===== src/rtl/alu_issue_control_32.sv =====
// Purpose : initiator-side controller for alu_control_32. Accepts one MIPS
//           instruction per valid/ready handshake, decodes the main controls
//           and ALUop, runs the start/finish handshake, and returns a
//           registered control bundle with error flags.
// Ports   : instr_valid/instr/instr_ready  - instruction input handshake
//           ac_*                           - alu_control_32 start/finish side
//           ctrl_valid/ctrl_ready + bundle - control bundle to the sequencer
// Latency : finish during ISSUE gives ctrl_valid 2 cycles after the cycle
//           instr is offered. Each WAIT cycle adds 1.
module alu_issue_control_32 #(
  parameter int TIMEOUT_CYCLES = 16,
  parameter int CNT_W          = 8
) (
  input  logic       clk,
  input  logic       rst_n,
  input  logic       instr_valid,
  input  logic [31:0] instr,
  output logic       instr_ready,
  output logic       ac_start,
  output logic [5:0] ac_func,
  output logic [1:0] ac_alu_op,
  input  logic [3:0] ac_alu_control,
  input  logic       ac_err_func,
  input  logic       ac_err_alu_op,
  input  logic       ac_finish,
  output logic       ctrl_valid,
  input  logic       ctrl_ready,
  output logic       reg_dst,
  output logic       alu_src,
  output logic       mem_to_reg,
  output logic       reg_write,
  output logic       mem_read,
  output logic       mem_write,
  output logic       branch,
  output logic [3:0] alu_ctrl,
  output logic       err_illegal_opcode,
  output logic       err_illegal_func,
  output logic       err_illegal_alu_op,
  output logic       err_timeout
);

  typedef enum logic [1:0] {IDLE, ISSUE, WAIT, RESP} state_t;

  localparam logic [CNT_W-1:0] CNT_LAST = CNT_W'(TIMEOUT_CYCLES - 1);

  state_t           state;
  logic [CNT_W-1:0] cnt;
  logic [6:0]       lat_ctrl;   // decoded bits held for the transaction
  logic [6:0]       out_ctrl;   // bundle copy, zero unless a clean completion

  // Opcode decode; bit order {reg_dst, alu_src, mem_to_reg, reg_write,
  // mem_read, mem_write, branch}.
  logic [6:0] dec_ctrl;
  logic [1:0] dec_op;
  logic       dec_legal;

  always_comb begin
    dec_ctrl  = 7'b0;
    dec_op    = 2'b00;
    dec_legal = 1'b1;
    case (instr[31:26])
      6'b000000: begin dec_ctrl = 7'b1001000; dec_op = 2'b10; end
      6'b100011: begin dec_ctrl = 7'b0111100; dec_op = 2'b00; end
      6'b101011: begin dec_ctrl = 7'b0100010; dec_op = 2'b00; end
      6'b000100: begin dec_ctrl = 7'b0000001; dec_op = 2'b01; end
      6'b001000: begin dec_ctrl = 7'b0101000; dec_op = 2'b00; end
      default:   dec_legal = 1'b0;
    endcase
  end

  assign {reg_dst, alu_src, mem_to_reg, reg_write, mem_read, mem_write, branch} = out_ctrl;

  always_ff @(posedge clk or negedge rst_n) begin
    if (!rst_n) begin
      state              <= IDLE;
      cnt                <= '0;
      lat_ctrl           <= '0;
      out_ctrl           <= '0;
      instr_ready        <= 1'b1;
      ac_start           <= 1'b0;
      ac_func            <= '0;
      ac_alu_op          <= '0;
      ctrl_valid         <= 1'b0;
      alu_ctrl           <= '0;
      err_illegal_opcode <= 1'b0;
      err_illegal_func   <= 1'b0;
      err_illegal_alu_op <= 1'b0;
      err_timeout        <= 1'b0;
    end else begin
      case (state)
        IDLE: begin
          if (instr_valid) begin
            lat_ctrl    <= dec_ctrl;
            ac_func     <= instr[5:0];
            ac_alu_op   <= dec_op;
            instr_ready <= 1'b0;
            if (dec_legal) begin
              state    <= ISSUE;
              ac_start <= 1'b1;
            end else begin
              // Illegal opcode bypasses alu_control_32 entirely.
              state              <= RESP;
              ctrl_valid         <= 1'b1;
              err_illegal_opcode <= 1'b1;
            end
          end
        end
        ISSUE: begin
          ac_start <= 1'b0;
          cnt      <= '0;
          state    <= WAIT;   // overridden below on zero-wait finish
        end
        WAIT: begin
          if (cnt == CNT_LAST) begin
            // Overridden below if finish arrives in this same cycle.
            state       <= RESP;
            ctrl_valid  <= 1'b1;
            err_timeout <= 1'b1;
          end else begin
            cnt <= cnt + 1'b1;
          end
        end
        RESP: begin
          if (ctrl_ready) begin
            state              <= IDLE;
            instr_ready        <= 1'b1;
            ctrl_valid         <= 1'b0;
            out_ctrl           <= '0;
            alu_ctrl           <= '0;
            err_illegal_opcode <= 1'b0;
            err_illegal_func   <= 1'b0;
            err_illegal_alu_op <= 1'b0;
            err_timeout        <= 1'b0;
          end
        end
        default: state <= IDLE;
      endcase

      // Capture on finish; placed last so it wins over the timeout path.
      if (ac_finish && (state == ISSUE || state == WAIT)) begin
        state              <= RESP;
        ctrl_valid         <= 1'b1;
        err_timeout        <= 1'b0;
        alu_ctrl           <= ac_alu_control;
        err_illegal_func   <= ac_err_func;
        err_illegal_alu_op <= ac_err_alu_op;
        // A func/ALUop error turns the instruction into a no-op.
        out_ctrl           <= (ac_err_func || ac_err_alu_op) ? 7'b0 : lat_ctrl;
      end
    end
  end

endmodule


===== config.mk =====
export PLATFORM = asap7
export DESIGN_NAME = alu_issue_control_32
export DESIGN_NICKNAME = d
export VERILOG_FILES = /design/src/rtl/alu_issue_control_32.sv
export SDC_FILE = /design/constraint.sdc
export NUM_CORES = 1
export LEC_CHECK = 0
export BUFFER_PORTS_ARGS = -buffer_cell BUFx2_ASAP7_75t_R
export CORE_MARGIN = 1.5
export CORE_UTILIZATION = 50
export CORNER = BC
export DETAILED_ROUTE_END_ITERATION = 10
export GPL_TIMING_DRIVEN = 0
export PLACE_DENSITY = 0.79
export SYNTH_ARGS = -nofsm -noshare
export SYNTH_HDL_FRONTEND = slang
export SYNTH_SLANG_ARGS = --single-unit

===== constraint.sdc =====
# times in ps, capacitances in fF
create_clock -name clk -period 200 [get_ports clk]
set_input_delay 40 -clock clk [delete_from_list [all_inputs] [get_ports clk]]
set_output_delay 40 -clock clk [all_outputs]
set_load 1 [all_outputs]

# ---- Word level (Yosys, flattened, before mapping)
# Cells that the tools add are included.
dict set report classes {
  eq_ne 17
  addsub 1
  reduce_logical 22
  muxes 36
}
# op n
set ops {}
lappend ops {{$pmux 7 s5} 1}
lappend ops {{$mux 7} 4}
lappend ops {{$pmux 8 s2} 1}
lappend ops {{$mux 1} 14}
lappend ops {{$eq 6x6->1 const B} 2}
lappend ops {{$mux 4} 3}
lappend ops {{$reduce_and 3->1} 4}
lappend ops {{$mux 2} 5}
lappend ops {{$ne 2x2->1 const B} 5}
lappend ops {{$reduce_bool 2->1} 5}
lappend ops {{$ne 3x3->1 const B} 3}
lappend ops {{$add 8x1->8 const B} 1}
lappend ops {{$eq 8x4->1 const B} 1}
lappend ops {{$mux 8} 1}
lappend ops {{$pmux 1 s2} 4}
lappend ops {{$pmux 2 s4} 1}
lappend ops {{$eq 6x3->1 const B} 1}
lappend ops {{$eq 6x4->1 const B} 1}
lappend ops {{$logic_not 6->1} 1}
lappend ops {{$reduce_and 2->1} 3}
lappend ops {{$reduce_and 5->1} 1}
lappend ops {{$reduce_or 5->1} 1}
lappend ops {{$eq 2x2->1 const B} 2}
lappend ops {{$pmux 2 s2} 1}
lappend ops {{other kinds (9)} 10}
dict set report word_totals {
  out_inout_bits 26
  register_bits 43
  in_bits 43
  word_cells 90
}

# ---- Logic depth before layout (Yosys ltp)
# Gate-level depths: netlist of run 1.
dict set report logic_depth {
  ltp_word 7
  depth_mapped 7
  ltp_nobuf 5
}

# ---- Least setup slack after synthesis of run 1
# No wires, ideal clock.
dict set report synth_path {
  path_kind {flip-flop to flip-flop}
  startpoint {register state[1]}
  endpoint {register out_ctrl[0]}
  t_arrival_ps 156.4
  required_time_ps 184.3
  stages_incl_launch_ff 8
  path_buffers 2
  period_less_slack_ps 172.1
  slack_ps 27.9
  path_cell_list {DFFASRHQNx1 BUFx6f INVx5 NAND2x1 AO21x2 OR3x1 BUFx6f OAI22x1}
}
dict set report synth_between {
  elab_chain_cells 5
}
# element line
set synth_rtl {}
lappend synth_rtl {{start, declared} 46} ;# state_t state;
lappend synth_rtl {{start signal, assigned} 75} ;# state <= IDLE;
lappend synth_rtl {{start signal, assigned} 98} ;# state <= ISSUE;
lappend synth_rtl {{start signal, assigned} 102} ;# state <= RESP;
lappend synth_rtl {{$eq 2x1->1 or $eq 2x2->1 (tied branches)} 140} ;# if (ac_finish && (state == ISSUE || state == WAIT)) begin
lappend synth_rtl {{$logic_or 1x1->1} 140}
lappend synth_rtl {{$logic_and 1x1->1} 140}
lappend synth_rtl {{$reduce_bool 2->1 (no line)} n/a}
lappend synth_rtl {{$reduce_and 2->1 (no line)} n/a}
lappend synth_rtl {{end signal, assigned} 148} ;# out_ctrl <= (ac_err_func || ac_err_alu_op) ? 7'b0 : lat_ctrl;
lappend synth_rtl {{end, declared} 49} ;# logic [6:0] out_ctrl;
# Several ways; a longest one is shown, not always the timed one.
# A chain may end at the register's enable or synchronous reset.

# ---- Worst setup path in the final report of run 1
dict set report layout_path {
  startpoint {register state[1]}
  endpoint {register out_ctrl[4]}
}
# The elaborated chain is that of the path after synthesis.

==> impl_results.md, run 1 <==
* Status: complete, no violations
* Post-CTS setup buffer count at 0
* Logic gate share of total power at 0.493
* Worst reg2reg startpoint: state[1]
* Worst-path clk slew at ~28 ps
* Ys Warns at 1
* Core Footprint at around 56 µm²
* Setup CP Type: reg2reg
* First-pass iteration count of the detailed router at 2
* Final min period at approximately 190 ps
* Final Util at 0.661
* Clock group share of total power at 0.155
* Synth Cell Area at 29.2 µm²
* Switch share at 0.391
* Pleak at 0.0167 µW
* Post-synth cell types at 28
* Syn_area_per_cell at ~0.14 µm²
* Final hold vios at 0
* Max frequency at around 5300 MHz
* ANT cells at 0
* Cell taking the most area after synthesis: DFFASRHQNx1
* Setup_tns at 0 ps
* DR iter-0 viols at 29
* H-Tree Depth at 2
* Fraction of layout cells with a size suffix above 1 at 0.311
* Port Buffers at 48
* CTS Sinks at 39
* Clk_skew at 3.50 ps
* Initial core utilization at 0.526
* Worst-path fanout max at 10
* Critical-path cell list: BUFx6f > INVx5 > NAND2x1 > AO21x2 > OR3x1 > BUFx6f > OAI22x1
* Biggest cell delay along the critical path at 46 ps
* Total CTS buffers at 5
* DRC at 0
* HP Class: in2reg
* Final setup vio count at 0
* DIE AREA at ~110 µm²
* Wire per inst at between 1.5 and 2 µm
* Reg2Reg Setup Slack at between 10 and 15 ps
* Yosys top cell area share at 0.506
* I/O Pins at slightly below 70
* WP data arrival at about 220 ps
* Global-route wire length before repair at 883 µm
* Die Ht at between 10 and 15 µm
* Post-synth ARST share at 1.00
* Hold_buf cts at 0
* Synthesis-stage register bit count at 39
* Internal power at just over 700 µW
* GRT overflow at 0
* TritonCTS clock tree: built
* CTS root buf: BUFx2
* CTS Buffer Depth at 2
* Top-count cell post-synth: INVx1
* Power, Total at around 1200 µW
* Num rows at 27
* Detailed placement HPWL at about 430 µm
* Fillcell total at 323
* Hold path start: ac_alu_control[2]
* Vias per inst at between 5 and 6
* Vias in the first global route at between 1500 and 2000
* Crit path launch type: flip-flop
* CP top delay family: flip-flops
* Layout area overhead at 25.7%
* Worst setup path start: state[1]
* # nets final at about 340
* Final wirelength at roughly 540 µm
* Final ANT Viol Nets at 0
* Buf/Inv on CP at 3
* Largest net degree at the start of global routing at 40
* CTS resizes at 0
* CP Capture Type: flip-flop
* Worst slew pin tran at between 100 and 150 ps
* Sequential share of the synthesized area at 0.506
* Die width at 10.6 µm
* Part of the power in registers at 0.353
* Switch Pwr at roughly 460 µW
* GRT Total Usage at 0.0606
* RSZ-0062 raised after global routing: false
* Top post-synthesis cells by area: DFFASRHQNx1 51%, AO21x1 7.8%, INVx1 6.3%
* PwrDens at between 30000 and 40000 mW/mm²
* Commonest cells in the netlist: 42 x INVx1, 39 x DFFASRHQNx1, 26 x AO21x1
* Maximum VDD drop at about 7.1 mV
* Slowest cell on crit path: DFFASRHQNx1
* RD Place Congestion at just over 0.5
* Worst EP required at roughly 230 ps
* Fin crit share at 0.948
* Synthesized instance count at about 210
* Post-synth top flop: DFFASRHQNx1
* Crit path top cell by count: BUFx6f
* DR vias at approximately 2100
* Max-slew violations at 0
* Clock Latency Late Sink at around 40 ps
* Rel. slew slack at 0.597
* Max capacitance violation total at 0
-- path summary, 6_finish.rpt --
check	endpoint	cells past startpoint
setup / recovery	out_ctrl[4]	7
hold / removal	alu_ctrl[2]	2
setup reg to reg	out_ctrl[4]	7
hold reg to reg	out_ctrl[6]	1
max in group asynchronous	instr_ready	1
min in group asynchronous	out_ctrl[4]	1
-- cell families after synthesis --
group	count (synthesis)	share of synthesized area
AO/OA/AOI/OAI	61	0.221
AND/OR/NAND/NOR	54	0.171
buffers and inverters	53	0.100
flip-flops	39	0.506
other	1	0.00150
-- state kept, by name, summed over array words and instances (netlist names), 2 cells and up --
signal / flops
ac_func: 6
alu_ctrl: 4
cnt: 8
lat_ctrl: 5
out_ctrl: 6
state: 2
-- layout make-up --
type / instances / area, µm² / area share
plain buffers: 9 / 0.889 / 0.0242
clock inverters: 2 / 0.175 / 0.00477
inverters: 44 / 2.04 / 0.0556
tie cells: 39 / 1.71 / 0.0465
clock buffers: 6 / 0.598 / 0.0163
well taps: 54 / 1.57 / 0.0429
flip-flops and latches: 39 / 14.8 / 0.403
repair buffers: 48 / 3.50 / 0.0953
multi-input cells: 115 / 11.4 / 0.312
-- layout by cell type, fill, tap and decap left out, types with 3 or more instances in the layout --
cell and n:
NAND2x1 7, AO21x1 26, OR2x2 3, INVx5 3, AND4x1 3, BUFx6f 3
OAI21x1 10, BUFx2 58, OA21x2 9, AND2x2 9, OR3x1 8, TIEHIx1 39
AND3x1 13, OA211x2 4, INVx1 42, OAI22x1 7, NOR2x1 5, DFFASRHQNx1 39
-- power by group through the flow --
stage | clock network [µW] | registers (µW) | logic, µW
5_1_grt | 193 | 421 | 610
3_3_place_gp | 0 | 422 | 574
2_1_floorplan | 0 | 417 | 453
3_5_place_dp | 0 | 423 | 581
4_1_cts | 183 | 415 | 582
6_report | 182 | 414 | 579
-- metrics by stage --
stage	hold WS, ps	instances	setup WS [ps]	cell area [µm²]
after detailed placement	38.5	348	18.1	35.9
after floorplan	14.2	246	27.9	30.9
after CTS	10.7	356	12.3	36.7
after global routing	9.16	356	5.83	36.7
after global placement	37.8	348	17.8	35.9
final	11.1	356	10.4	36.7
-- routing by layer --
metal  global-route usage  part of all wire  routed length, µm  vias up
M7                      0                 0                  0        -
M6                      0                 0                  0        0
M5                 0.0263             0.067                 36        0
M4                 0.0294              0.10                 55       31
M3                  0.116              0.45                241      108
M2                  0.126              0.38                206     1103
M1                      -                 -                  -      831
Power figures use the tool's default switching activity.
==> run 2: changes to the inputs <==
==> constraint.sdc (replaced) <==
# times in ps, capacitances in fF
create_clock -name clk -period 200 [get_ports clk]
set_input_delay 20 -clock clk [delete_from_list [all_inputs] [get_ports clk]]
set_output_delay 20 -clock clk [all_outputs]
set_load 1 [all_outputs]
==> run 2 against run 1 <==
- utilization increased by 2.0 points
- routed wire length is 4.1% higher
- first-iteration DRC count shrank 6.9%
- cell count increased by 4.2%
- worst hold slack got worse by 7.9 ps
- power rose by 0.65%
- via count rose by 3.9%
- clock power barely moved
- clock skew barely moved
- critical path depth is the same
- critical path type unchanged
==> impl_results.md, run 2 (same netlist as run 1, synthesis figures left out) <==
* DR iter-0 viols at 27
* CTS Sinks at 39
* Clock Latency Late Sink at between 30 and 40 ps
* Worst-path clk slew at between 20 and 30 ps
* DRC at 0
* Most frequent cells in the layout: 73 x BUFx2, 42 x INVx1, 39 x DFFASRHQNx1, 39 x TIEHIx1, 26 x AO21x1
* DIE AREA at ~110 µm²
* Fraction of layout cells with a size suffix above 1 at 0.344
* CP Capture Type: flip-flop
* Global-route wire length before repair at approximately 890 µm
* Crit path launch type: flip-flop
* H-Tree Depth at 2
* Clk_skew at around 3.5 ps
* Min Hold Slack at ~3.2 ps
* Worst slew pin tran at between 100 and 150 ps
* TritonCTS clock tree: built
* I/O Pins at 69
* Worst EP required at ~230 ps
* CTS Buffer Depth at 2
* HP Class: in2reg
* Fin crit share at 0.947
* Fillcell total at between 300 and 400
* RSZ-0062 raised after global routing: false
* Worst reg2reg startpoint: state[1]
* Final setup vio count at 0
* PwrDens at around 31000 mW/mm²
* Commonest non-fill, non-tap cell in the layout: BUFx2
* Detailed placement HPWL at around 430 µm
* WHS Path Cells at 3
* Maximum VDD drop at approximately 7 mV
* Final hold vios at 0
* WP data arrival at between 200 and 250 ps
* GRT overflow at 0
* Die width at between 10 and 15 µm
* Hold Path End: lat_ctrl[1]
* M2 wire length at approximately 210 µm
* Post-CTS setup buffer count at 0
* Rel. slew slack at 0.591
* CTS resizes at 0
* Final min period at 189 ps
* RD Place Congestion at just over 0.5
* ANT cells at 0
* Largest net degree at the start of global routing at 40
* Detail Route M4 WL at 52 µm
* Final wirelength at around 560 µm
* Setup_tns at 0 ps
* Largest Register: cnt
* M3 Wirelength at about 250 µm
* Num rows at 27
* Status: complete, no violations
* Max-slew violations at 0
* Vias in the first global route at ~2000
* Hold path start: instr[29]
* R2r worst-path depth at 7
* Worst-path fanout max at 10
* Core Footprint at 55.5 µm²
* Initial core utilization at 0.526
* Total CTS buffers at 5
* Max frequency at around 5300 MHz
* Pleak at between 0.015 and 0.02 µW
* Final ANT Viol Nets at 0
* Die Ht at about 11 µm
* Reg-to-Reg End: out_ctrl[4]
* Layout area overhead at 29.5%
* First-pass iteration count of the detailed router at 2
* Final non-filler cell total at 371
* Setup CP Type: reg2reg
* Max capacitance violation total at 0
* Port Buffers at 48
* Reg2Reg Setup Slack at 11 ps
* Vias per inst at 5.81
* GRT Total Usage at 0.0608
* CTS root buf: BUFx2
* DR vias at 2154
* Wire per inst at approximately 1.5 µm
* Largest regs: cnt (8), ac_func (6), out_ctrl (6)
* Dpl cells at 348
* Hold_buf cts at 8
* Max FFs per register at 8
* # nets final at between 300 and 400
## run 2: critical path, cell delays in order, from the launching register on
cell         delay [ps]
DFFASRHQNx1          46
BUFx6f               19
INVx5                 9
NAND2x1              15
AO21x2               30
OR3x1                25
BUFx6f               16
OAI22x1              10
## run 2: per-layer routing
| layer | up-vias | share of wire | GRT usage |
|---|---|---|---|
| M7 | - | 0 | 0 |
| M6 | 0 | 0 | 0 |
| M5 | 2 | 0.071 | 0.0278 |
| M4 | 33 | 0.093 | 0.0276 |
| M3 | 108 | 0.45 | 0.117 |
| M2 | 1150 | 0.38 | 0.126 |
| M1 | 861 | - | - |
## run 2: through the flow
step                instance area [µm²]  total power, µW  setup WS, ps  utilization
floorplan                          30.9              871          27.9            -
global placement                   35.9              995          17.8        0.647
detailed placement                 35.9             1000          18.1        0.647
CTS                                37.3             1180          12.3        0.672
global route                       37.8             1230          5.87        0.681
finish                             37.8             1180          10.6        0.681
## run 2: layout make-up
| cell class | instances | area (µm²) | share of cell area |
|---|---|---|---|
| Clock inverter | 2 | 0.175 | 0.00463 |
| Tap cell | 54 | 1.57 | 0.0417 |
| Inverter | 44 | 2.04 | 0.0540 |
| Timing Repair Buffer | 63 | 4.59 | 0.121 |
| Buffer | 9 | 0.889 | 0.0235 |
| Tie cell | 39 | 1.71 | 0.0451 |
| Sequential cell | 39 | 14.8 | 0.391 |
| Multi-Input combinational cell | 115 | 11.4 | 0.303 |
| Clock buffer | 6 | 0.598 | 0.0158 |
## run 2: power by group
part	switching (µW)	internal, µW	total [µW]
combinational	301	285	586
sequential	54.7	359	414
clock	107	75.2	182
total	462	719	1180
## run 2: worst max path at each step
stage          startpoint          end  cells after the start
3_5_place_dp     state[1]  out_ctrl[3]                      7
6_report         state[1]  out_ctrl[4]                      7
4_1_cts          state[1]  out_ctrl[3]                      7
3_3_place_gp     state[1]  out_ctrl[3]                      7
2_1_floorplan    state[1]  out_ctrl[0]                      7
5_1_grt          state[0]  out_ctrl[3]                      7
